<file path="config.mk">
export PLATFORM = asap7
export DESIGN_NAME = softmax_out_writer
export DESIGN_NICKNAME = d
export VERILOG_FILES = /design/src/rtl/softmax_out_writer_pkg.sv /design/src/rtl/softmax_out_writer_sync_fifo.sv /design/src/rtl/softmax_out_writer.sv
export SDC_FILE = /design/constraint.sdc
export NUM_CORES = 1
export LEC_CHECK = 0
export BUFFER_PORTS_ARGS = -buffer_cell BUFx2_ASAP7_75t_R
export CAP_MARGIN = 20
export CORE_UTILIZATION = 35
export CORNER = BC
export DETAILED_ROUTE_END_ITERATION = 6
export GPL_TIMING_DRIVEN = 1
export PLACE_DENSITY = 0.51
export SLEW_MARGIN = 10
export SYNTH_ARGS = -nofsm -noshare
export SYNTH_HDL_FRONTEND = slang
export SYNTH_SLANG_ARGS = --single-unit
</file>
<file path="constraint.sdc">
# times in ps, capacitances in fF
create_clock -name clk -period 480 [get_ports clk]
set_clock_uncertainty 10 [all_clocks]
set_input_delay 0 -clock clk [delete_from_list [all_inputs] [get_ports clk]]
set_output_delay 0 -clock clk [all_outputs]
set_load 2 [all_outputs]
</file>
<file path="src/rtl/softmax_out_writer_pkg.sv">
// ---------------------------------------------------------------------------
// softmax_out_writer_pkg
// Shared definitions for the softmax write-back path:
//   - default widths, shared with the softmax top level
//   - write-back FSM state encoding (IDLE / RUN / DRAIN)
//   - packed memory word type at the default widths
// ---------------------------------------------------------------------------
package softmax_out_writer_pkg;

    localparam int DATAWIDTH_DEF  = 16;
    localparam int NUM_DEF        = 4;
    localparam int ADDRSIZE_DEF   = 8;
    localparam int FIFO_DEPTH_DEF = 4;

    typedef enum logic [1:0] {
        ST_IDLE  = 2'd0,
        ST_RUN   = 2'd1,
        ST_DRAIN = 2'd2
    } wr_state_e;

    // Lane 0 sits in the least significant DATAWIDTH bits.
    typedef logic [DATAWIDTH_DEF*NUM_DEF-1:0] word_t;

endpackage

</file>
<file path="src/rtl/softmax_out_writer_sync_fifo.sv">
// ---------------------------------------------------------------------------
// sync_fifo
// Single-clock FIFO with synchronous flush.
// Ports:
//   clk, reset (sync, active-high), flush (sync, empties the FIFO)
//   push/wdata : write one entry; accepted when not full or popping this cycle
//   pop        : remove the head entry (ignored when empty)
//   rdata      : head entry; rdata_next : entry behind the head
//   count/full/empty : occupancy status
// ---------------------------------------------------------------------------
module sync_fifo #(
    parameter int WIDTH = 64,
    parameter int DEPTH = 4
) (
    input  logic                     clk,
    input  logic                     reset,
    input  logic                     flush,
    input  logic                     push,
    input  logic                     pop,
    input  logic [WIDTH-1:0]         wdata,
    output logic [WIDTH-1:0]         rdata,
    output logic [WIDTH-1:0]         rdata_next,
    output logic [$clog2(DEPTH):0]   count,
    output logic                     full,
    output logic                     empty
);

    localparam int AW = $clog2(DEPTH);
    localparam int CW = AW + 1;

    logic [WIDTH-1:0] mem_q [DEPTH];
    logic [WIDTH-1:0] mem_d [DEPTH];
    logic [AW-1:0]    wr_ptr_q, wr_ptr_d;
    logic [AW-1:0]    rd_ptr_q, rd_ptr_d;
    logic [CW-1:0]    count_q, count_d;
    logic             push_ok_s;
    logic             pop_ok_s;

    assign full       = (count_q == CW'(DEPTH));
    assign empty      = (count_q == {CW{1'b0}});
    assign count      = count_q;
    assign rdata      = mem_q[rd_ptr_q];
    assign rdata_next = mem_q[rd_ptr_q + AW'(1)];

    // A push into a full FIFO is only taken when the head leaves in the same cycle.
    assign pop_ok_s  = pop && !empty;
    assign push_ok_s = push && (!full || pop_ok_s);

    // Next-state for storage, pointers and occupancy.
    always_comb begin
        mem_d    = mem_q;
        wr_ptr_d = wr_ptr_q;
        rd_ptr_d = rd_ptr_q;
        count_d  = count_q;
        if (flush) begin
            wr_ptr_d = {AW{1'b0}};
            rd_ptr_d = {AW{1'b0}};
            count_d  = {CW{1'b0}};
        end else begin
            if (push_ok_s) begin
                mem_d[wr_ptr_q] = wdata;
                wr_ptr_d        = wr_ptr_q + AW'(1);
            end else begin
                wr_ptr_d = wr_ptr_q;
            end
            if (pop_ok_s) begin
                rd_ptr_d = rd_ptr_q + AW'(1);
            end else begin
                rd_ptr_d = rd_ptr_q;
            end
            case ({push_ok_s, pop_ok_s})
                2'b10:   count_d = count_q + CW'(1);
                2'b01:   count_d = count_q - CW'(1);
                default: count_d = count_q;
            endcase
        end
    end

    // FIFO state registers.
    always_ff @(posedge clk) begin
        if (reset) begin
            for (int i = 0; i < DEPTH; i++) begin
                mem_q[i] <= {WIDTH{1'b0}};
            end
            wr_ptr_q <= {AW{1'b0}};
            rd_ptr_q <= {AW{1'b0}};
            count_q  <= {CW{1'b0}};
        end else begin
            mem_q    <= mem_d;
            wr_ptr_q <= wr_ptr_d;
            rd_ptr_q <= rd_ptr_d;
            count_q  <= count_d;
        end
    end

endmodule

</file>
<file path="src/rtl/softmax_out_writer.sv">
// ---------------------------------------------------------------------------
// softmax_out_writer
// Write-back stage for the softmax engine: packs four result lanes into one
// word, buffers them, and writes consecutive memory addresses.
// Ports:
//   clk, reset (sync, active-high)
//   init, out_base_addr, num_words : start a run at a base address
//   in_valid, in_data0..3          : result lanes from the engine (no backpressure)
//   wr_en, wr_addr, wr_data, wr_ready : memory write port (held until wr_ready)
//   busy, complete, overflow       : run status; overflow is sticky per run
// The write register always mirrors the FIFO head, so the presented word is
// one of the FIFO_DEPTH buffered entries rather than an extra slot.
// ---------------------------------------------------------------------------
module softmax_out_writer
    import softmax_out_writer_pkg::*;
#(
    parameter int DATAWIDTH  = DATAWIDTH_DEF,
    parameter int NUM        = NUM_DEF,
    parameter int ADDRSIZE   = ADDRSIZE_DEF,
    parameter int FIFO_DEPTH = FIFO_DEPTH_DEF
) (
    input  logic                      clk,
    input  logic                      reset,
    input  logic                      init,
    input  logic [ADDRSIZE-1:0]       out_base_addr,
    input  logic [ADDRSIZE-1:0]       num_words,
    input  logic                      in_valid,
    input  logic [DATAWIDTH-1:0]      in_data0,
    input  logic [DATAWIDTH-1:0]      in_data1,
    input  logic [DATAWIDTH-1:0]      in_data2,
    input  logic [DATAWIDTH-1:0]      in_data3,
    output logic                      wr_en,
    output logic [ADDRSIZE-1:0]       wr_addr,
    output logic [DATAWIDTH*NUM-1:0]  wr_data,
    input  logic                      wr_ready,
    output logic                      busy,
    output logic                      complete,
    output logic                      overflow
);

    localparam int WW = DATAWIDTH * NUM;
    localparam int CW = $clog2(FIFO_DEPTH) + 1;

    wr_state_e           state_q, state_d;
    logic [ADDRSIZE-1:0] num_q, num_d;
    logic [ADDRSIZE-1:0] acc_q, acc_d;
    logic                wr_en_q, wr_en_d;
    logic [ADDRSIZE-1:0] wr_addr_q, wr_addr_d;
    logic [WW-1:0]       wr_data_q, wr_data_d;
    logic                busy_q, busy_d;
    logic                complete_q, complete_d;
    logic                overflow_q, overflow_d;

    logic [WW-1:0]       in_word_s;
    logic                push_req_s;
    logic                push_ok_s;
    logic                drop_s;
    logic                pop_s;
    logic [WW-1:0]       fifo_rdata_s;
    logic [WW-1:0]       fifo_rdata_next_s;
    logic [CW-1:0]       fifo_count_s;
    logic                fifo_full_s;
    logic                fifo_empty_s;

    assign in_word_s = {in_data3, in_data2, in_data1, in_data0};

    // init takes priority: a word arriving alongside it belongs to no run.
    assign push_req_s = (state_q == ST_RUN) && !init && in_valid && (acc_q < num_q);
    assign pop_s      = wr_en_q && wr_ready;
    assign push_ok_s  = push_req_s && (!fifo_full_s || pop_s);
    assign drop_s     = push_req_s && fifo_full_s && !pop_s;

    sync_fifo #(
        .WIDTH (WW),
        .DEPTH (FIFO_DEPTH)
    ) u_fifo (
        .clk        (clk),
        .reset      (reset),
        .flush      (init),
        .push       (push_ok_s),
        .pop        (pop_s),
        .wdata      (in_word_s),
        .rdata      (fifo_rdata_s),
        .rdata_next (fifo_rdata_next_s),
        .count      (fifo_count_s),
        .full       (fifo_full_s),
        .empty      (fifo_empty_s)
    );

    // Next-state for the FSM, counters, write register and status flags.
    always_comb begin
        state_d    = state_q;
        num_d      = num_q;
        acc_d      = acc_q;
        wr_en_d    = wr_en_q;
        wr_addr_d  = wr_addr_q;
        wr_data_d  = wr_data_q;
        busy_d     = busy_q;
        complete_d = 1'b0;
        overflow_d = overflow_q;
        if (init) begin
            num_d      = num_words;
            acc_d      = {ADDRSIZE{1'b0}};
            wr_addr_d  = out_base_addr;
            wr_en_d    = 1'b0;
            overflow_d = 1'b0;
            if (num_words == {ADDRSIZE{1'b0}}) begin
                state_d    = ST_IDLE;
                busy_d     = 1'b0;
                complete_d = 1'b1;
            end else begin
                state_d = ST_RUN;
                busy_d  = 1'b1;
            end
        end else begin
            if (pop_s) begin
                wr_addr_d = wr_addr_q + ADDRSIZE'(1);
            end else begin
                wr_addr_d = wr_addr_q;
            end
            // Dropped words still count so a stalled run can terminate.
            if (push_req_s) begin
                acc_d = acc_q + ADDRSIZE'(1);
            end else begin
                acc_d = acc_q;
            end
            if (drop_s) begin
                overflow_d = 1'b1;
            end else begin
                overflow_d = overflow_q;
            end
            // Present the FIFO head as it will be after this cycle's push/pop.
            if (pop_s) begin
                if (fifo_count_s > CW'(1)) begin
                    wr_en_d   = 1'b1;
                    wr_data_d = fifo_rdata_next_s;
                end else if (push_ok_s) begin
                    wr_en_d   = 1'b1;
                    wr_data_d = in_word_s;
                end else begin
                    wr_en_d   = 1'b0;
                    wr_data_d = wr_data_q;
                end
            end else if (fifo_empty_s) begin
                if (push_ok_s) begin
                    wr_en_d   = 1'b1;
                    wr_data_d = in_word_s;
                end else begin
                    wr_en_d   = 1'b0;
                    wr_data_d = wr_data_q;
                end
            end else begin
                wr_en_d   = 1'b1;
                wr_data_d = fifo_rdata_s;
            end
            case (state_q)
                ST_IDLE: begin
                    state_d = ST_IDLE;
                end
                ST_RUN: begin
                    if (push_req_s && (acc_d == num_q)) begin
                        state_d = ST_DRAIN;
                    end else begin
                        state_d = ST_RUN;
                    end
                end
                ST_DRAIN: begin
                    if (fifo_empty_s || ((fifo_count_s == CW'(1)) && pop_s)) begin
                        state_d    = ST_IDLE;
                        busy_d     = 1'b0;
                        complete_d = 1'b1;
                    end else begin
                        state_d = ST_DRAIN;
                    end
                end
                default: begin
                    state_d = ST_IDLE;
                    busy_d  = 1'b0;
                end
            endcase
        end
    end

    // Control and output registers.
    always_ff @(posedge clk) begin
        if (reset) begin
            state_q    <= ST_IDLE;
            num_q      <= {ADDRSIZE{1'b0}};
            acc_q      <= {ADDRSIZE{1'b0}};
            wr_en_q    <= 1'b0;
            wr_addr_q  <= {ADDRSIZE{1'b0}};
            wr_data_q  <= {WW{1'b0}};
            busy_q     <= 1'b0;
            complete_q <= 1'b0;
            overflow_q <= 1'b0;
        end else begin
            state_q    <= state_d;
            num_q      <= num_d;
            acc_q      <= acc_d;
            wr_en_q    <= wr_en_d;
            wr_addr_q  <= wr_addr_d;
            wr_data_q  <= wr_data_d;
            busy_q     <= busy_d;
            complete_q <= complete_d;
            overflow_q <= overflow_d;
        end
    end

    assign wr_en    = wr_en_q;
    assign wr_addr  = wr_addr_q;
    assign wr_data  = wr_data_q;
    assign busy     = busy_q;
    assign complete = complete_q;
    assign overflow = overflow_q;

endmodule

</file>
==> results of run 1 <==
[power by group]
part / switching, mW / internal, mW / leakage [nW]
clock: 0.431 / 0.495 / 8.67
combinational: 0.117 / 0.161 / 156
sequential: 0.0198 / 1.15 / 58.9
[worst max-delay path by stage]
stage / from / end / slack, ps / depth (start not counted)
floorplan: acc_q[2] / u_fifo.mem_q[185] / 173 / 12
global placement: acc_q[1] / u_fifo.mem_q[20] / 99 / 9
detailed placement: acc_q[1] / u_fifo.mem_q[6] / 94 / 9
CTS: acc_q[1] / u_fifo.mem_q[6] / 82 / 10
global route: acc_q[1] / u_fifo.mem_q[6] / 63 / 10
finish: acc_q[1] / u_fifo.mem_q[6] / 72 / 10
[cell usage in the layout (no fill, tap or decap), types with 16 or more instances in the layout]
cell type and instances:
AND2x2 64, OAI22x1 60, BUFx2 714, OA211x2 458, DFFHQNx1 355, INVx1 184, AO21x1 89, OA21x2 40
BUFx3 25, OA33x2 30, XNOR2x2 20, BUFx6f 16, NAND2x1 467, BUFx16f 22, OA222x2 34, AOI21x1 38
[per-layer routing]
metal / share of wire [%] / up-vias
M4: 7.3 / 156
M6: 0 / 6
M1: - / 8672
M2: 42 / 12500
M7: 0.084 / -
M5: 2.5 / 6
M3: 49 / 1187
[flip-flops by register name, summed over array words and instances, names as in the netlist]
signal           count
u_fifo.count         3
u_fifo.mem_q       256
overflow             1
wr_data             64
acc_q                8
wr_addr              8
num_q                8
complete             1
u_fifo.wr_ptr_q      2
busy                 1
wr_en                1
state_q              2
u_fifo.rd_ptr_q      2
[worst max-delay path: cells and delay by family, from the launching register on]
| kind | cells | cell delay, ps |
|---|---|---|
| AND/OR/NAND/NOR | 4 | 154 |
| AO/OA/AOI/OAI | 3 | 76 |
| buffers and inverters | 3 | 66 |
| flip-flops | 1 | 61 |
[kinds of logic after synthesis]
group	count (synthesis)	synth area share [%]
compound gates	764	32.5
simple gates	587	18.5
buf+inv	397	10.5
flops	357	37.3
xor+xnor	20	1.15
fa+ha+maj	1	0.0470
[through the flow]
step	cell area [um^2]	std cells	hold WS [ps]	util (%)
after floorplan	279	2126	-15.3	-
after global placement	282	2380	2.77	35.7
after detailed placement	283	2382	3.23	35.7
after CTS	328	2910	-52.9	41.4
after global routing	332	2971	0.463	42.0
final	332	2971	1.90	42.0
[area by class of cell]
type	count	area share, %
multi-input cells	1372	43.9
flip-flops and latches	357	31.4
repair buffers	753	17.1
clock buffers	34	2.55
inverters	189	2.52
well taps	261	2.29
clock inverters	5	0.202
==> flow_summary.ini, run 1 <==
[cells_and_area]
antennaDiodeCount = 0
multi_input_area_um2 = 146
syn_to_final_growth_pct = 19.0
final_nets = 2780
nFillCells = 3926
regArea_um2 = 104
drive_gt1_share_pct = 53.9

[critical_path]
worst_setup_path_end_kind = flip-flop
start_kind = flip-flop
cp_cell_sequence = INVx2 > OR3x1 > OA211x2 > OA21x2 > OR3x1 > OR3x4 > BUFx6f > NAND2x1 > OA211x2 > BUFx2
max_stage_delay_ps = 74
timing.rr.start = acc_q[1]
critPathKind = reg -> reg
r2r-end = u_fifo.mem_q[6]
worstPathArrival_ps = 460
cp_max_fo = 56
crit_required_ps = 532
worst-r2r-cell-count = 10
crit_path_top_delay_cell = OR3x4
reg2reg_setup_slack_ps = 72

[synth]
synth_area_per_cell_um2 = 0.131
synth_seq_area_share_pct = 37.3
syn_nets = 2211
synthCells = 2126
synth-main-ff-cell = DFFHQNx1
synth_warnings = 1
synth_seq_cells = 357
synth_commonest_cells = NAND2x1 (467), OA211x2 (458), DFFHQNx1 (357), INVx1 (187), BUFx2 (142)
netlist_area_um2 = 279
synth_async_sr_flop_share_pct = 0
synth_top_area_share_pct = 37.3
yosysTopAreaCell = DFFHQNx1
ys_types = 35
synth.area.top_cells = DFFHQNx1 (37%), OA211x2 (19%), NAND2x1 (15%)
post-synth-top-count-cell = NAND2x1

[clocking]
postCtsSetupBuffers = 0
cts_hold_buf = 489
ctsResizeCount = 0
cts_max_level = 1
max-clock-path-buffers = 3
cts.clk_slew.worst_paths_ps = 13
cts-buffers-inserted = 22
numClockSinks = 357
cts_tree = built
clkLatencyLatePin_ps = 72
clock-root-buffer = BUFx8

[drt]
drtIter0Drc = 461
wirelength_m2_um = 2960
drt_pass1_iterations = 4
wl_m3_um = 3470
m4WireLength_um = 524
routed_wl_um = 7140
vias = 22600
routedWlPerCell_um = 2.40
post-route-drc-count = 0
detail-route-antenna-nets = 0
avgViaCountPerCell = 7.59

[power_and_ir_drop]
power.density_nw_per_um2 = 7150
p_leak_nw = 223
p_total_mw = 2.38
vdd_drop_max_mv = 3.86

[run]
cap_violations = 0

[floorplanning]
start_util_pct = 35.3
core_area_um2 = 792
die-width_um = 30.2
die_area_um2 = 915
num_rows = 104
die_h_um = 30.2
io_pins = 161

[timing]
fin_crit_ps = 408
rsz0062_at_grt = false
slew_viol_final = 0
setup_viol = 0
slew_headroom_pct = 27.9
period_share_pct = 85.0
hold_viol = 0
setup_ws_ps = 71.8
fmax_mhz = 2450
tightest_slew_ps = 231
setup_tns_ps = 0

[global_routing]
grt_pass1_wl_um = 10900
grt_pass1_vias = 20600
grt_max_degree = 101
grt_most_used_layer = M2
use_m3_pct = 18.5
grt_use_m2_pct = 21.7
grtUsagem4_pct = 1.52
grtUsageTotal_pct = 8.97
grt_overflow = 0

[placement]
io_buffer_count = 160
hpwl_um = 4000
globalplace.congestion = 0.541
place_ws_ps = 93.6

[hold_path]
hp-start = wr_ready
hold_path.class = in -> reg
hold_depth = 7
hold_end = overflow

[run_status]
status = finished clean
Note: power is estimated with default switching activity, not from simulation.
==> inputs of run 2 (changes only) <==
--- a/config.mk
+++ b/config.mk
@@ -7,6 +7,7 @@
 export LEC_CHECK = 0
 export BUFFER_PORTS_ARGS = -buffer_cell BUFx2_ASAP7_75t_R
 export CAP_MARGIN = 20
+export CORE_MARGIN = 1.2
 export CORE_UTILIZATION = 35
 export CORNER = BC
 export DETAILED_ROUTE_END_ITERATION = 6
@@ -15,4 +16,6 @@
 export SLEW_MARGIN = 10
 export SYNTH_ARGS = -nofsm -noshare
 export SYNTH_HDL_FRONTEND = slang
+export SYNTH_HIERARCHICAL = 1
+export SYNTH_MINIMUM_KEEP_SIZE = 0
 export SYNTH_SLANG_ARGS = --single-unit
==> run 2 against run 1 <==
Net effect:
- clock power is 3.1% higher
- final area is 7.3% higher
- non-clock buffer count decreased by 78
- fmax is 13% higher
- clock-buffer cell count up 1
- sequential share of layout area down 2.1 points
- first-iteration DRC count grew 90%
- global-route usage is 0.90 points higher
- combinational power is 14% higher
- area after synthesis grew 11%
- utilization shrank 1.2 points
==> flow_summary.ini, run 2 <==
[drt]
vias = 26500
avgViaCountPerCell = 7.89
drtIter0Drc = 875
post-route-drc-count = 0
m4WireLength_um = 750
wirelength_m2_um = 3560
routedWlPerCell_um = 2.64
wl_m3_um = 4410
drt_pass1_iterations = 4
detail-route-antenna-nets = 0
routed_wl_um = 8890

[power_and_ir_drop]
seq_power_share_pct = 47.8
p_total_mw = 2.44
power.density_nw_per_um2 = 6830
clkPwrFrac_pct = 39.2
p_comb_share_pct = 13.0
p_sw_share_pct = 23.9
p_leak_nw = 246
p_sw_mw = 0.583
vdd_drop_max_mv = 3.01
p_int_mw = 1.85

[hold_path]
hp-start = in_data3[11]
hold_path.class = in -> reg

[synth]
post-synth-top-count-cell = OA211x2
ys_types = 43
yosysTopAreaCell = DFFHQNx1
synth_seq_area_share_pct = 33.5
synthCells = 2646
syn_nets = 2731
synth-main-ff-cell = DFFHQNx1
synth_commonest_cells = OA211x2 (525), DFFHQNx1 (357), INVx1 (357), AO21x1 (335), OR3x1 (273)
synth_top_area_share_pct = 33.5
synth_warnings = 33
synth_async_sr_flop_share_pct = 0
synth_seq_cells = 357
netlist_area_um2 = 310
synth.area.top_cells = DFFHQNx1 (34%), OA211x2 (20%), AO21x1 (9.4%)
synth_area_per_cell_um2 = 0.117

[clocking]
clkLatencyLatePin_ps = 73
clock-root-buffer = BUFx8
cts_tree = built
cts.clk_slew.worst_paths_ps = 15
cts_max_level = 1
max-clock-path-buffers = 3
numClockSinks = 357
ctsResizeCount = 0
cts-buffers-inserted = 21

[floorplanning]
start_util_pct = 35.5
num_rows = 109
die_h_um = 32.2
core_area_um2 = 874
die-width_um = 32.2
die_area_um2 = 1040
io_pins = 161

[cells_and_area]
regMostFlops = u_fifo/mem_q
syn_to_final_growth_pct = 14.9
layout_common_cells = BUFx2 (635), OA211x2 (525), INVx1 (355), DFFHQNx1 (355), AO21x1 (335)
final_common_cell = BUFx2
antennaDiodeCount = 0
nFillCells = 4417
final_nets = 3160
drive_gt1_share_pct = 42.6
largest_reg_flops = 256

[critical_path]
crit_required_ps = 537
worst_setup_path_end_kind = flip-flop
cp-startpoint = acc_q[4]
critPathKind = reg -> reg
r2r-end = u_fifo/mem_q[165]
cp_max_fo = 64
worstPathArrival_ps = 419
worst-r2r-cell-count = 10
critPathCapture = u_fifo/mem_q[165]
timing.rr.start = acc_q[4]
reg2reg_setup_slack_ps = 118
start_kind = flip-flop

[timing]
slew_viol_final = 0
period_share_pct = 75.5
hold_viol = 0
tightest_slew_ps = 247
fmax_mhz = 2760
slew_headroom_pct = 22.8
fin_crit_ps = 362
rsz0062_at_grt = false
setup_tns_ps = 0
setup_viol = 0

[placement]
globalplace.congestion = 0.533
io_buffer_count = 160
hpwl_um = 4740

[run_status]
status = finished clean

[global_routing]
grt_pass1_vias = 24100
grt_pass1_wl_um = 13200
grt_overflow = 0
grt_max_degree = 129
grtUsageTotal_pct = 9.87

[run]
cap_violations = 0
[run 2: cell count changes after synthesis, sizes merged, moves of 35 or more]
cell | before | now
AOI21 | 38 | 3
AND2 | 64 | 18
NOR2 | 5 | 140
OAI22 | 60 | 1
OA211 | 458 | 525
AO221 | 0 | 65
INV | 189 | 362
BUF | 208 | 269
OR3 | 14 | 273
AO21 | 90 | 335
NAND2 | 467 | 210
[run 2: worst min path at each step]
| stage | cells past startpoint | end |
|---|---|---|
| after floorplan | 1 | wr_addr[7] |
| after global placement | 2 | wr_addr[7] |
| after detailed placement | 2 | wr_addr[7] |
| after CTS | 7 | u_fifo/mem_q[220] |
| after global routing | 7 | u_fifo/mem_q[248] |
| final | 7 | u_fifo/mem_q[251] |
[run 2: power by group through the flow]
stage | clock network [mW] | logic, mW | registers (mW)
global placement | 0 | 0.233 | 1.20
floorplan | 0 | 0.166 | 1.20
global route | 0.995 | 0.330 | 1.17
finish | 0.955 | 0.316 | 1.17
CTS | 0.962 | 0.314 | 1.17
detailed placement | 0 | 0.235 | 1.20
[run 2: per-layer routing]
layer,vias up,share of wire [%],GRT usage (%)
M7,-,0,0
M6,0,0,0
M4,144,8.4,1.72
M5,2,1.9,1.14
M3,1548,50,21.1
M2,14700,40,23.5
M1,10100,-,-
[run 2: cell families after synthesis]
| logic type | synth area share, % |
|---|---|
| AO/OA/AOI/OAI | 33.7 |
| AND/OR/NAND/NOR | 19.3 |
| buffers and inverters | 12.5 |
| flip-flops | 33.5 |
| XOR/XNOR | 0.986 |
[run 2: metrics by stage]
| step | hold WS (ps) | cells | worst slack (ps) | utilization (%) | cell area [um^2] |
|---|---|---|---|---|---|
| after floorplan | -13.7 | 2646 | 153 | - | 310 |
| after global placement | 11.5 | 2851 | 124 | 35.7 | 312 |
| after detailed placement | 10.9 | 2852 | 118 | 35.8 | 313 |
| after CTS | 0.295 | 3361 | 117 | 40.8 | 356 |
| after global routing | 0.812 | 3362 | 109 | 40.8 | 357 |
| final | 3.61 | 3362 | 118 | 40.8 | 357 |
[run 2: layout make-up]
class | instances | area, um^2 | area share [%]
clock buffers | 35 | 8.98 | 2.52
multi-input cells | 1658 | 168 | 47.1
flip-flops and latches | 357 | 104 | 29.2
well taps | 273 | 7.96 | 2.23
repair buffers | 675 | 51.5 | 14.4
inverters | 362 | 16.0 | 4.49
clock inverters | 2 | 0.219 | 0.0613
[run 2: critical path: stages (launching register included)]
cell	delay [ps]
DFFHQNx1	61
XOR2x1	30
NOR2x1	12
AND3x1	15
AO221x2	30
NOR2x2	12
INVx3	8
OR4x2	36
BUFx3	59
OR3x1	34
OA211x2	26
[run 2: repair_timing]
item | CTS | global route
setup buffers | 0 | 0
hold buffers | 472 | 0
endpoints found under the hold margin | 357 | 0
==> inputs of run 3 (changes only) <==
==> constraint.sdc (replaced) <==
# times in ps, capacitances in fF
create_clock -name clk -period 340 [get_ports clk]
set_clock_uncertainty 10 [all_clocks]
set_input_delay 0 -clock clk [delete_from_list [all_inputs] [get_ports clk]]
set_output_delay 0 -clock clk [all_outputs]
set_load 2 [all_outputs]
==> run 3 against run 2 <==
Net effect:
- sequential cell count unchanged
- non-clock buffer count up 19
- hold slack worse by 0.81 ps
- wire length increased by 0.42%
- total power rose by 44%
- critical path type unchanged
- largest power group unchanged
==> flow_summary.ini, run 3 (synthesis gave the netlist of run 2 again) <==
[cells_and_area]
largest_reg_flops = 256
nFillCells = 4433
final_nets = 3180
final_common_cell = BUFx2
layout_common_cells = BUFx2 (629), OA211x2 (525), INVx1 (355), DFFHQNx1 (355), AO21x1 (335)
syn_to_final_growth_pct = 15.9
final_util_pct = 41.2
regMostFlops = u_fifo/mem_q
drive_gt1_share_pct = 43.0
antennaDiodeCount = 0

[clocking]
cts_tree = built
cts_max_level = 1
cts.clk_slew.worst_paths_ps = 21
max-clock-path-buffers = 3
numClockSinks = 357
clock-root-buffer = BUFx8
cts-buffers-inserted = 22
postCtsSetupBuffers = 0
clkLatencyLatePin_ps = 72

[run]
cap_violations = 0

[timing]
rsz0062_at_grt = false
fin_crit_ps = 315
tightest_slew_ps = 169
setup_tns_ps = 0
slew_viol_final = 0
period_share_pct = 92.8
setup_ws_ps = 24.6
slew_headroom_pct = 47.1
hold_viol = 0
fmax_mhz = 3170
hold_slack_ps = 2.80
setup_viol = 0

[placement]
place_ws_ps = 30.4
io_buffer_count = 160
globalplace.congestion = 0.546
hpwl_um = 5020

[floorplanning]
die_h_um = 32.2
die_area_um2 = 1040
core_area_um2 = 874
start_util_pct = 35.5
num_rows = 109
die-width_um = 32.2
io_pins = 161

[critical_path]
start_kind = flip-flop
worst_setup_path_end_kind = flip-flop
crit_path_top_delay_cell = DFFHQNx1
path_buf_inv = 2
cp_max_fo = 38
max_stage_delay_ps = 47
cp_cell_sequence = XOR2x2 > NOR2x1 > AND3x1 > AO221x2 > NOR2x2 > INVx3 > OR4x2 > BUFx6f > OR3x1 > OA211x2
critPathKind = reg -> reg
crit_required_ps = 397
worstPathArrival_ps = 373
crit_family = simple AND/OR/NAND/NOR gates

[drt]
post-route-drc-count = 0
drtIter0Drc = 731
avgViaCountPerCell = 7.92
routedWlPerCell_um = 2.64
detail-route-antenna-nets = 0
vias = 26800
drt_pass1_iterations = 4
routed_wl_um = 8920

[global_routing]
grt_overflow = 0
grt_pass1_wl_um = 13300
grtUsageTotal_pct = 9.95
grt_pass1_vias = 24400
grt_max_degree = 129

[power_and_ir_drop]
vdd_drop_max_mv = 4.36
power.density_nw_per_um2 = 9740
p_leak_nw = 251

[run_status]
status = finished clean

[hold_path]
hold_path.class = in -> reg
[run 3: area by class of cell]
| class | count | area (um^2) | area share (%) |
|---|---|---|---|
| Clock buffer | 35 | 9.43 | 2.62 |
| Clock inverter | 5 | 0.700 | 0.195 |
| Inverter | 362 | 16.0 | 4.45 |
| Multi-Input combinational cell | 1658 | 168 | 46.6 |
| Sequential cell | 357 | 104 | 28.9 |
| Tap cell | 273 | 7.96 | 2.21 |
| Timing Repair Buffer | 694 | 53.7 | 14.9 |
[run 3: repair_timing]
item                                   in CTS  in global routing
endpoints found under the hold margin     357                  0
hold buffers                              467                  0
resized for setup                           0                  0
[run 3: final timing paths]
check / start / endpoint / slack (ps) / depth (start not counted)
setup / recovery: num_q[5] / u_fifo/mem_q[165] / 25 / 10
setup reg to reg: num_q[5] / u_fifo/mem_q[165] / 25 / 10
hold / removal: in_data1[6] / u_fifo/mem_q[214] / 3 / 7
hold reg to reg: busy / busy / 39 / 2
[run 3: worst min-delay path: stages]
cell	delay, ps
BUFx2	10
BUFx2	12
BUFx2	12
BUFx2	13
BUFx2	17
OA211x2	22
BUFx2	13
[run 3: metrics by stage]
stage	instance area, um^2	power, mW	cells
global route	360	3.58	3384
CTS	360	3.52	3384
global placement	316	2.03	2877
finish	360	3.50	3384
floorplan	310	1.93	2646
detailed placement	316	2.03	2877
[run 3: report_power, final]
part / switching (mW) / internal (mW)
clock network: 0.626 / 0.791
registers: 0.0223 / 1.62
logic: 0.196 / 0.246
[run 3: routing by layer]
| layer | GRT usage (%) | vias up | part of all wire, % | wire (um) |
|---|---|---|---|---|
| M4 | 1.32 | 152 | 6.7 | 599 |
| M3 | 21.7 | 1451 | 51 | 4510 |
| M1 | - | 10200 | - | - |
| M6 | 0 | 0 | 0 | 0 |
| M7 | 0 | - | 0 | 0 |
| M5 | 1.44 | 0 | 2.2 | 195 |
| M2 | 23.4 | 15000 | 41 | 3620 |
